File: src/rtl/booth_pkg.sv
// Shared types and widths for the sequential radix-2 Booth multiplier.
package booth_pkg;

   localparam int unsigned OP_W  = 16;
   localparam int unsigned ACC_W = 17;
   localparam int unsigned CNT_W = 5;

   localparam logic [CNT_W-1:0] CNT_INIT = 5'd16;

   typedef enum logic [2:0] {
      StIdle,
      StLoad,
      StEval,
      StShift,
      StDone
   } state_t;

endpackage

File: src/rtl/booth_addsub.sv
// 17-bit modulo adder/subtractor used by the Booth evaluate step.
module booth_addsub
   import booth_pkg::*;
(
   input  logic [ACC_W-1:0] a,
   input  logic [ACC_W-1:0] b,
   input  logic             sub,
   output logic [ACC_W-1:0] y
);

   assign y = sub ? (a - b) : (a + b);

endmodule

File: src/rtl/booth_seq_ctrl.sv
// Sequential signed 16x16 radix-2 Booth multiplier with a fixed 34-cycle latency.
module booth_seq_ctrl
   import booth_pkg::*;
(
   input  logic              clk,
   input  logic              rst,
   input  logic              start,
   input  logic [OP_W-1:0]   multiplicand,
   input  logic [OP_W-1:0]   multiplier,
   output logic              busy,
   output logic              done,
   output logic [2*OP_W-1:0] product
);

   state_t state_q, state_d;

   logic [OP_W-1:0]   cap_m_q, cap_q_q;
   logic [OP_W-1:0]   m_q, q_q;
   logic [ACC_W-1:0]  acc_q;
   logic              q1_q;
   logic [CNT_W-1:0]  cnt_q;
   logic [2*OP_W-1:0] product_q;

   logic [ACC_W-1:0]  sum;
   logic [ACC_W-1:0]  acc_sh;
   logic [OP_W-1:0]   q_sh;
   logic [CNT_W-1:0]  cnt_dec;

   booth_addsub u_addsub (
      .a   (acc_q),
      .b   ({m_q[OP_W-1], m_q}),
      .sub (q_q[0] & ~q1_q),
      .y   (sum)
   );

   // Arithmetic right shift of the combined {A, Q, Q_1} register.
   assign acc_sh  = {acc_q[ACC_W-1], acc_q[ACC_W-1:1]};
   assign q_sh    = {acc_q[0], q_q[OP_W-1:1]};
   assign cnt_dec = cnt_q - 1'b1;

   always_ff @(posedge clk or negedge rst) begin
      if (!rst) begin
         state_q <= StIdle;
      end else begin
         state_q <= state_d;
      end
   end

   always_comb begin
      state_d = state_q;
      unique case (state_q)
         StIdle:  if (start) state_d = StLoad;
         StLoad:  state_d = StEval;
         StEval:  state_d = StShift;
         StShift: state_d = (cnt_dec == '0) ? StDone : StEval;
         StDone:  state_d = StIdle;
         default: state_d = StIdle;
      endcase
   end

   always_comb begin
      busy = 1'b0;
      done = 1'b0;
      unique case (state_q)
         StLoad, StEval, StShift: busy = 1'b1;
         StDone:                  done = 1'b1;
         default:                 ;
      endcase
   end

   always_ff @(posedge clk or negedge rst) begin
      if (!rst) begin
         cap_m_q   <= '0;
         cap_q_q   <= '0;
         m_q       <= '0;
         q_q       <= '0;
         acc_q     <= '0;
         q1_q      <= 1'b0;
         cnt_q     <= '0;
         product_q <= '0;
      end else begin
         unique case (state_q)
            StIdle: begin
               if (start) begin
                  cap_m_q <= multiplicand;
                  cap_q_q <= multiplier;
               end
            end
            StLoad: begin
               m_q   <= cap_m_q;
               q_q   <= cap_q_q;
               acc_q <= '0;
               q1_q  <= 1'b0;
               cnt_q <= CNT_INIT;
            end
            StEval: begin
               if (q_q[0] ^ q1_q) acc_q <= sum;
            end
            StShift: begin
               acc_q <= acc_sh;
               q_q   <= q_sh;
               q1_q  <= q_q[0];
               cnt_q <= cnt_dec;
               // Result is taken from the post-shift values on the edge entering DONE.
               if (cnt_dec == '0) product_q <= {acc_sh[OP_W-1:0], q_sh};
            end
            default: ;
         endcase
      end
   end

   assign product = product_q;

endmodule

File: config.mk
export PLATFORM = ihp-sg13g2
export DESIGN_NAME = booth_seq_ctrl
export DESIGN_NICKNAME = d
export VERILOG_FILES = /design/src/rtl/booth_pkg.sv /design/src/rtl/booth_addsub.sv /design/src/rtl/booth_seq_ctrl.sv
export SDC_FILE = /design/constraint.sdc
export NUM_CORES = 1
export LEC_CHECK = 0
export CORE_AREA = 20 20 224 227
export CTS_CLUSTER_SIZE = 6
export DETAILED_ROUTE_END_ITERATION = 8
export DIE_AREA = 0 0 244 247
export DONT_BUFFER_PORTS = 1
export PLACE_DENSITY = 0.55
export SETUP_SLACK_MARGIN = 0.4
export SYNTH_ARGS = -nofsm -noshare
export SYNTH_HDL_FRONTEND = slang
export SYNTH_HIERARCHICAL = 1
export SYNTH_SLANG_ARGS = --single-unit
File: constraint.sdc
create_clock -name clk -period 4.1 [get_ports clk]
set_input_delay 0.82 -clock clk [delete_from_list [all_inputs] [get_ports clk]]
set_output_delay 0.82 -clock clk [all_outputs]
set_load 0.01 [all_outputs]
==> results.ini, run 1 <==
[setup_path]
start_kind = flip-flop
endpoint_kind = flip-flop
critPathSlowestCell = a221oi_1
crit_chain = nor2b_1 > buf_1 > nor4_1 > a221oi_1 > a21oi_1 > a221oi_1 > nor3_2 > nor4_1 > or4_1 > o21ai_1 > xnor2_1 > nor4_1 > nor4_2
critPathMaxStageDelay_ns = 0.34
worst-path-max-fanout = 8
path_class = flip-flop to flip-flop
cp_common_cell = nor4_1
critical_path_arrival_ns = 2.64
critPathRequiredTime_ns = 4.34

[yosys]
synthSimpleGateAreaFrac_pct = 19.1
synthesis.nets = 711
ys_warn_count = 4
postSynthAreaPerCell_um2 = 18.2
yosys-mux-area-fraction_pct = 11.9
synth_cells = 676
synth_compound_area_share_pct = 10.1
synthXorXnorAreaFrac_pct = 5.19
synth_flop_cell = dfrbpq_1
synth_comb_area_leader = simple AND/OR/NAND/NOR gates
yosysSeqAreaShare_pct = 48.6
synthesis.area_um2 = 12300
ys_ff_latch = 122
ys_types = 37

[timing]
finalHoldViolations = 0
drv_fanout = 1
rsz0062_at_grt = false
tns_ns = 0
whs_ns = 0.290
setup_viol = 0
relSlewSlack_pct = 75.4
fin_crit_ns = 2.40
slew_violations = 0
max_freq_mhz = 417
fin_crit_sh_pct = 58.5
skew_ns = 0.00630
worst_pin_slew_ns = 0.616

[layout]
final_nets = 779
drive_above_1_share_pct = 9.76
diodes = 0
final_cells = 748
syn_to_final_growth_pct = 11.6

[die]
die_h_um = 247
fp.dieW_um = 244
nWellTaps = 0
rows = 54
start_util_pct = 29.6
coreArea_um2 = 41500
dieArea_um2 = 60300
io_pins = 69

[detailed_routing]
via_count = 5005
drt_iter0_drc = 260
top_layer = Metal5
wl_metal2_um = 11300
drt_pre_antenna_iters = 4
ant_nets = 0
wl_metal4_um = 282
wirelength_um = 23000
drc_errors = 0
wl_per_cell_um = 30.8
post_drt_via_cell_ratio = 6.69
dr_wl_metal3_um = 11500

[placed_design]
gp_congestion = 0.481
dpl.hpwl_um = 17000
portBuffers = 0
place_inst = 693

[clocking]
cts-resized-gates = 0
cts-root-buf = buf_8
cts_num_sinks = 122
cts_max_path_buffers = 3
hold_buffers = 0
postCtsSetupBuffers = 0
htreeDepth = 5
clock_latency_ns = 0.36
path_clk_slew_ns = 0.03
cts_made_buffers = 49
tritoncts = built

[global_routing]
track_usage_pct = 5.17
gr-total-overflow = 0
antenna_found_initial = 0
grt_pass1_vias = 5214
grt_pass1_wl_um = 35800
grt_max_degree = 123

[run_status]
violations = max-fanout violations
status = finished with violations

[worst_hold_path]
hold_class = flip-flop to flip-flop

[job]
max_cap_violations = 0

cell usage after synthesis (10+ instances only):
cell type / number / area share [%]
nand2_1: 38 / 2.2
and2_1: 26 / 1.9
nand3_1: 12 / 0.88
nor2_1: 49 / 2.9
dfrbpq_1: 122 / 49
nor2b_1: 10 / 0.74
buf_1: 11 / 0.65
buf_8: 11 / 2.1
nor3_1: 21 / 1.5
buf_2: 12 / 0.88
nor4_2: 11 / 1.9
a21oi_1: 58 / 4.3
inv_1: 22 / 0.97
o21ai_1: 49 / 3.6
xor2_1: 11 / 1.3
xnor2_1: 33 / 3.9
mux2_1: 81 / 12
nor4_1: 29 / 2.6
sequential cells by signal (all words and copies together) (netlist names):
register / cells
product: 32
acc_q: 17
cap_m_q: 16
cap_q_q: 16
m_q: 16
q_q: 16
cnt_q: 5
state_q: 3
q1_q: 1
per-layer routing:
layer | GRT usage, % | vias to the layer above
Metal5 | 0 | -
Metal4 | 0 | 4
Metal3 | 9.38 | 60
Metal2 | 11.4 | 2301
Metal1 | - | 2640
logic make-up after synthesis:
group           Yosys count
simple gates            241
xor+xnor                 44
mux                      81
compound gates          127
flops                   122
buf+inv                  61
final timing paths:
kind	slack, ns	from	to	cells after the start
setup / recovery	1.70	q_q[0]	acc_q[9]	13
max in group asynchronous	3.45	rst	m_q[10]	0
hold / removal	0.29	q_q[1]	q_q[1]	2
min in group asynchronous	0.56	rst	product[4]	0
hold reg to reg	0.29	q_q[1]	q_q[1]	2
setup reg to reg	1.70	q_q[0]	acc_q[9]	13
area by class of cell:
type / instances / area [um^2]
fillers: 2652 / 27800
flip-flops and latches: 122 / 5980
multi-input cells: 493 / 5700
clock buffers: 49 / 1500
repair buffers: 55 / 399
inverters: 23 / 127
clock inverters: 6 / 32.7
layout by cell type (no fill, tap or decap), types with 16 or more instances in the layout:
cell      Yosys  layout
nor2_1       49      49
and2_1       26      26
o21ai_1      49      49
inv_1        22      28
dfrbpq_1    122     122
nor4_1       29      29
buf_1        11      55
xnor2_1      33      33
a21oi_1      58      58
nor3_1       21      21
buf_16        0      16
mux2_1       81      81
nand2_1      38      38
buf_8        11      33
critical path, delay by kind of cell, from the launching register on:
kind | cells | cell delay, ns
compound gates | 4 | 0.75
xor+xnor | 1 | 0.12
buf+inv | 1 | 0.20
flops | 1 | 0.23
simple gates | 7 | 0.98
per-stage QoR:
stage	cell area, um^2	util, %	setup slack (ns)
6_report	13700	33.1	1.70
5_1_grt	13700	33.1	1.46
4_1_cts	13700	33.1	1.71
3_5_place_dp	12200	29.4	1.71
3_3_place_gp	12200	29.4	1.74
2_1_floorplan	12300	-	2.10
Power of run 1 is not shown: default switching activity piles up to over one toggle a cycle in this logic, so the estimate is an artifact.
==> run 2, diff against run 1 <==
==> constraint.sdc (replaced) <==
create_clock -name clk -period 2.4 [get_ports clk]
set_input_delay 0.48 -clock clk [delete_from_list [all_inputs] [get_ports clk]]
set_output_delay 0.48 -clock clk [all_outputs]
set_load 0.01 [all_outputs]
==> run 2 against run 1 <==
Critical path type unchanged. Register-to-register slack worse by 1.4 ns. Flip-flop and latch count unchanged. First-iteration DRC count down 27%. Worst hold slack worse by 0.061 ns. The run still ends with max-fanout violations unresolved. Clock skew up 0.00086 ns.
==> results.ini, run 2 (same netlist as run 1, synthesis figures left out) <==
[setup_path]
endpoint_kind = flip-flop  ; unchanged
cp_common_cell = buf_1  ; was nor4_1
critPathSlowestCell = dfrbpq_2  ; was a221oi_1
critPathRequiredTime_ns = 2.64  ; was 4.34 ns
worst-path-max-fanout = 5  ; was 8
start_kind = flip-flop  ; unchanged
critPathMaxStageDelay_ns = 0.19  ; was 0.34 ns
path_class = flip-flop to flip-flop  ; unchanged
critPathTopFamily = buffers and inverters  ; was simple AND/OR/NAND/NOR gates
crit_buf_inv = 10  ; was 1
crit_chain = buf_2 > nor2_1 > a21oi_1 > xnor2_1 > buf_1 > a221oi_1 > buf_2 > buf_1 > buf_1 > buf_1 > buf_1 > buf_1 > buf_1 > buf_1 > nor2_1 > xnor2_1 > nor4_2 > nor4_1  ; was nor2b_1 > buf_1 > nor4_1 > a221oi_1 > a21oi_1 > a221oi_1 > nor3_2 > nor4_1 > or4_1 > o21ai_1 > xnor2_1 > nor4_1 > nor4_2
critical_path_arrival_ns = 2.31  ; was 2.64 ns

[detailed_routing]
post_drt_via_cell_ratio = 6.30  ; was 6.69
drt_iter0_drc = 189  ; was 260
ant_nets = 0  ; unchanged
via_count = 5225  ; was 5005
drt_pre_antenna_iters = 4  ; unchanged
wirelength_um = 23700  ; was 23000 um
drc_errors = 0  ; unchanged
wl_per_cell_um = 28.5  ; was 30.8 um

[placed_design]
dpl.hpwl_um = 16600  ; was 17000 um
dpl-instance-area_um2 = 12300  ; was 12200 um^2
portBuffers = 0  ; unchanged
gp_congestion = 0.482  ; was 0.481
dp_slack_ns = 0.122  ; was 1.71 ns

[die]
coreArea_um2 = 41500  ; unchanged
dieArea_um2 = 60300  ; unchanged
fp.dieW_um = 244  ; unchanged
io_pins = 69  ; unchanged
die_h_um = 247  ; unchanged
nWellTaps = 0  ; unchanged
start_util_pct = 29.6  ; unchanged
rows = 54  ; unchanged

[global_routing]
track_usage_pct = 5.23  ; was 5.17%
grt_max_degree = 123  ; unchanged
grt_pass1_vias = 5407  ; was 5214
gr-total-overflow = 0  ; unchanged
grt_pass1_wl_um = 36500  ; was 35800 um
antenna_found_initial = 0  ; unchanged

[clocking]
clock_latency_ns = 0.37  ; was 0.36 ns
tritoncts = built  ; unchanged
hold_buffers = 0  ; unchanged
htreeDepth = 5  ; unchanged
cts_made_buffers = 49  ; unchanged
path_clk_slew_ns = 0.03  ; about the same
cts_num_sinks = 122  ; unchanged
cts-root-buf = buf_8  ; unchanged
cts_max_path_buffers = 3  ; unchanged

[layout]
drive_above_1_share_pct = 15.7  ; was 9.76%
diodes = 0  ; unchanged
final_cell_mix = 117 x buf_1, 116 x dfrbpq_1, 81 x mux2_1  ; was 122 x dfrbpq_1, 81 x mux2_1, 58 x a21oi_1
fin_area_um2 = 14600  ; was 13700 um^2
final_nets = 860  ; was 779
final_common_cell = buf_1  ; was dfrbpq_1
syn_to_final_growth_pct = 19.0  ; was 11.6%
largest_reg_flops = 32  ; unchanged

[run_status]
violations = max-fanout violations  ; unchanged
status = finished with violations  ; unchanged

[worst_hold_path]
hold_class = input port to asynchronous set/reset pin  ; was flip-flop to flip-flop

[timing]
fin_crit_sh_pct = 86.2  ; was 58.5%
skew_ns = 0.00716  ; was 0.00630 ns
tns_ns = 0  ; unchanged
slew_violations = 0  ; unchanged
finalHoldViolations = 0  ; unchanged
setup_viol = 0  ; unchanged
rsz0062_at_grt = true  ; was false
max_freq_mhz = 484  ; was 417 MHz
fin_ws_ns = 0.332  ; was 1.70 ns
worst_pin_slew_ns = 0.576  ; was 0.616 ns
whs_ns = 0.229  ; was 0.290 ns
drv_fanout = 1  ; unchanged
fin_crit_ns = 2.07  ; was 2.40 ns
relSlewSlack_pct = 77.0  ; was 75.4%

[job]
max_cap_violations = 0  ; unchanged

[run 2: cell count changes in the layout (fill, tap and decap cells not counted), sizes merged]
cell,delta
buf,+81
[run 2: cell type report]
| cell class | instances | area [um^2] |
|---|---|---|
| clock buffer | 49 | 1500 |
| clock inverter | 6 | 32.7 |
| fill | 2619 | 26900 |
| inverter | 23 | 127 |
| multi-input combinational | 493 | 5930 |
| sequential | 122 | 5990 |
| timing repair buffer | 136 | 1060 |
[run 2: path summary, 6_finish.rpt]
| kind | from | end | slack (ns) | cells past startpoint |
|---|---|---|---|---|
| worst max-delay path | m_q[0] | acc_q[4] | 0.33 | 18 |
| min in group clk | start | state_q[0] | 0.23 | 2 |
| worst max register to register | m_q[0] | acc_q[4] | 0.33 | 18 |
| worst min register to register | q_q[1] | q_q[1] | 0.29 | 2 |
| worst min-delay path | rst | product[4] | 0.23 | 0 |
| max in group asynchronous | rst | m_q[11] | 2.04 | 0 |
[run 2: per-layer routing]
| metal | global-route usage (%) | wire length [um] | vias up |
|---|---|---|---|
| Metal1 | - | - | 2799 |
| Metal2 | 11.6 | 11900 | 2367 |
| Metal3 | 9.43 | 11400 | 59 |
| Metal4 | 0 | 319 | 0 |
| Metal5 | 0 | 0 | - |
[run 2: stage by stage]
stage | util (%) | std cells
2_1_floorplan | - | 676
3_3_place_gp | 29.6 | 704
3_5_place_dp | 29.6 | 704
4_1_cts | 34.6 | 810
5_1_grt | 35.3 | 829
6_report | 35.3 | 829
[run 2: repair_timing]
action                     4_1_cts  5_1_grt
setup buffers                   51       19
gates resized for setup         29       23
setup endpoints to repair       10       13
pin swaps                       32       38
Power of run 2 is left out for the same reason.
==> run 3, diff against run 2 <==
--- a/config.mk
+++ b/config.mk
@@ -10,6 +10,7 @@
 export DETAILED_ROUTE_END_ITERATION = 8
 export DIE_AREA = 0 0 244 247
 export DONT_BUFFER_PORTS = 1
+export MAX_ROUTING_LAYER = Metal4
 export PLACE_DENSITY = 0.55
 export SETUP_SLACK_MARGIN = 0.4
 export SYNTH_ARGS = -nofsm -noshare
==> run 3 against run 2 <==
The run still ends with max-fanout violations unresolved. Clock-buffer cell count unchanged. Routed wire length about the same. Non-clock buffer count increased by 1. Maximum frequency increased by 0.20%.
==> results.ini, run 3 (same netlist as run 1, synthesis figures left out) <==
[die]
die_h_um = 247  ; unchanged
dieArea_um2 = 60300  ; unchanged
fp.dieW_um = 244  ; unchanged
io_pins = 69  ; unchanged
nWellTaps = 0  ; unchanged
rows = 54  ; unchanged
coreArea_um2 = 41500  ; unchanged
start_util_pct = 29.6  ; unchanged

[timing]
fin_crit_sh_pct = 86.0  ; was 86.2%
drv_fanout = 1  ; unchanged
rsz0062_at_grt = true  ; unchanged
relSlewSlack_pct = 75.9  ; was 77.0%
setup_viol = 0  ; unchanged
fin_crit_ns = 2.06  ; was 2.07 ns
skew_ns = 0.00884  ; was 0.00716 ns
max_freq_mhz = 485  ; was 484 MHz
slew_violations = 0  ; unchanged
finalHoldViolations = 0  ; unchanged
worst_pin_slew_ns = 0.604  ; was 0.576 ns
tns_ns = 0  ; unchanged

[layout]
final_cells = 830  ; was 829
diodes = 0  ; unchanged
final-seq-area_um2 = 5990  ; unchanged
fillCellCount = 2618  ; was 2619
final_nets = 861  ; was 860
drive_above_1_share_pct = 15.7  ; about the same
multi_input_area_um2 = 5930  ; unchanged
post-route-util_pct = 35.3  ; about the same
final_cell_mix = 118 x buf_1, 116 x dfrbpq_1, 81 x mux2_1  ; was 117 x buf_1, 116 x dfrbpq_1, 81 x mux2_1
largest_reg_flops = 32  ; unchanged
syn_to_final_growth_pct = 19.1  ; was 19.0%
final_common_cell = buf_1  ; unchanged

[global_routing]
antenna_found_initial = 0  ; unchanged
track_usage_pct = 7.21  ; was 5.23%
grt_max_degree = 123  ; unchanged
grt_pass1_vias = 5429  ; was 5407
grt_pass1_wl_um = 36600  ; was 36500 um
gr-total-overflow = 0  ; unchanged

[job]
max_cap_violations = 0  ; unchanged

[placed_design]
dpl.hpwl_um = 16600  ; unchanged
gp_congestion = 0.595  ; was 0.482
portBuffers = 0  ; unchanged
place_inst = 704  ; unchanged

[detailed_routing]
via_count = 5220  ; was 5225
wl_per_cell_um = 28.5  ; about the same
drt_iter0_drc = 192  ; was 189
wirelength_um = 23700  ; about the same
post_drt_via_cell_ratio = 6.29  ; was 6.30
drt_pre_antenna_iters = 4  ; unchanged
drc_errors = 0  ; unchanged
ant_nets = 0  ; unchanged

[setup_path]
worst-path-max-fanout = 5  ; unchanged
path_class = flip-flop to flip-flop  ; unchanged
endpoint_kind = flip-flop  ; unchanged
start_kind = flip-flop  ; unchanged
critPathRequiredTime_ns = 2.64  ; about the same
r2r-end = acc_q[16]  ; was acc_q[4]
r2r_start = m_q[0]  ; unchanged
reg2reg_slack_ns = 0.34  ; was 0.33 ns
crit_start = m_q[0]  ; unchanged
rr_worst_depth = 16  ; was 18
critical_path_arrival_ns = 2.31  ; about the same

[clocking]
tritoncts = built  ; unchanged
htreeDepth = 5  ; unchanged
cts_made_buffers = 49  ; unchanged
path_clk_slew_ns = 0.02  ; was 0.03 ns
cts_max_path_buffers = 3  ; unchanged
clock_latency_ns = 0.37  ; about the same
cts-root-buf = buf_8  ; unchanged
cts_num_sinks = 122  ; unchanged

[worst_hold_path]
hold_class = input port to asynchronous set/reset pin  ; unchanged

[run_status]
violations = max-fanout violations  ; unchanged
status = finished with violations  ; unchanged

-- run 3: worst max path at each step --
stage	end	depth (start not counted)
2_1_floorplan	acc_q[15]	12
3_3_place_gp	acc_q[9]	15
3_5_place_dp	acc_q[15]	14
4_1_cts	acc_q[15]	14
5_1_grt	acc_q[16]	16
6_report	acc_q[16]	16
-- run 3: worst max-delay path, cell delays in order (launching register included) --
cell and delay [ns]:
dfrbpq_2 0.19, buf_2 0.11, nor2_1 0.11, a21oi_1 0.10, xnor2_1 0.20, buf_1 0.13, nand2_1 0.05, a221oi_1 0.15
buf_2 0.13, o21ai_1 0.10, nand3_1 0.07, a22oi_1 0.07, buf_2 0.11, and4_1 0.11, nor4_2 0.13, nand4_1 0.13
nand3_1 0.05
-- run 3: area by class of cell --
| type | count | share of cell area, % |
|---|---|---|
| timing repair buffer | 137 | 7.30 |
| clock inverter | 6 | 0.223 |
| sequential | 122 | 40.9 |
| multi-input combinational | 493 | 40.5 |
| inverter | 23 | 0.867 |
| clock buffer | 49 | 10.3 |
-- run 3: metal layers --
metal	track usage [%]	up-vias	wire length, um
Metal5	-	-	0
Metal4	0	0	412
Metal3	9.40	81	11400
Metal2	11.7	2336	11800
Metal1	-	2803	-
-- run 3: timing repair --
action | 4_1_cts | 5_1_grt
hold buffers | 0 | 0
setup endpoints to repair | 10 | 13
hold endpoints to repair | 0 | 0
setup buffers | 51 | 20
pin swaps | 32 | 38
gates resized for setup | 29 | 23
-- run 3: per-stage QoR --
stage                     hold slack, ns  instance area (um^2)  setup slack (ns)
final                              0.228                 14700             0.336
after detailed placement           0.287                 12300             0.122
after CTS                          0.209                 14400             0.396
after global placement             0.286                 12300             0.187
after global routing               0.206                 14700             0.168
after floorplan                    0.271                 12300             0.405
Power of run 3 is left out for the same reason.
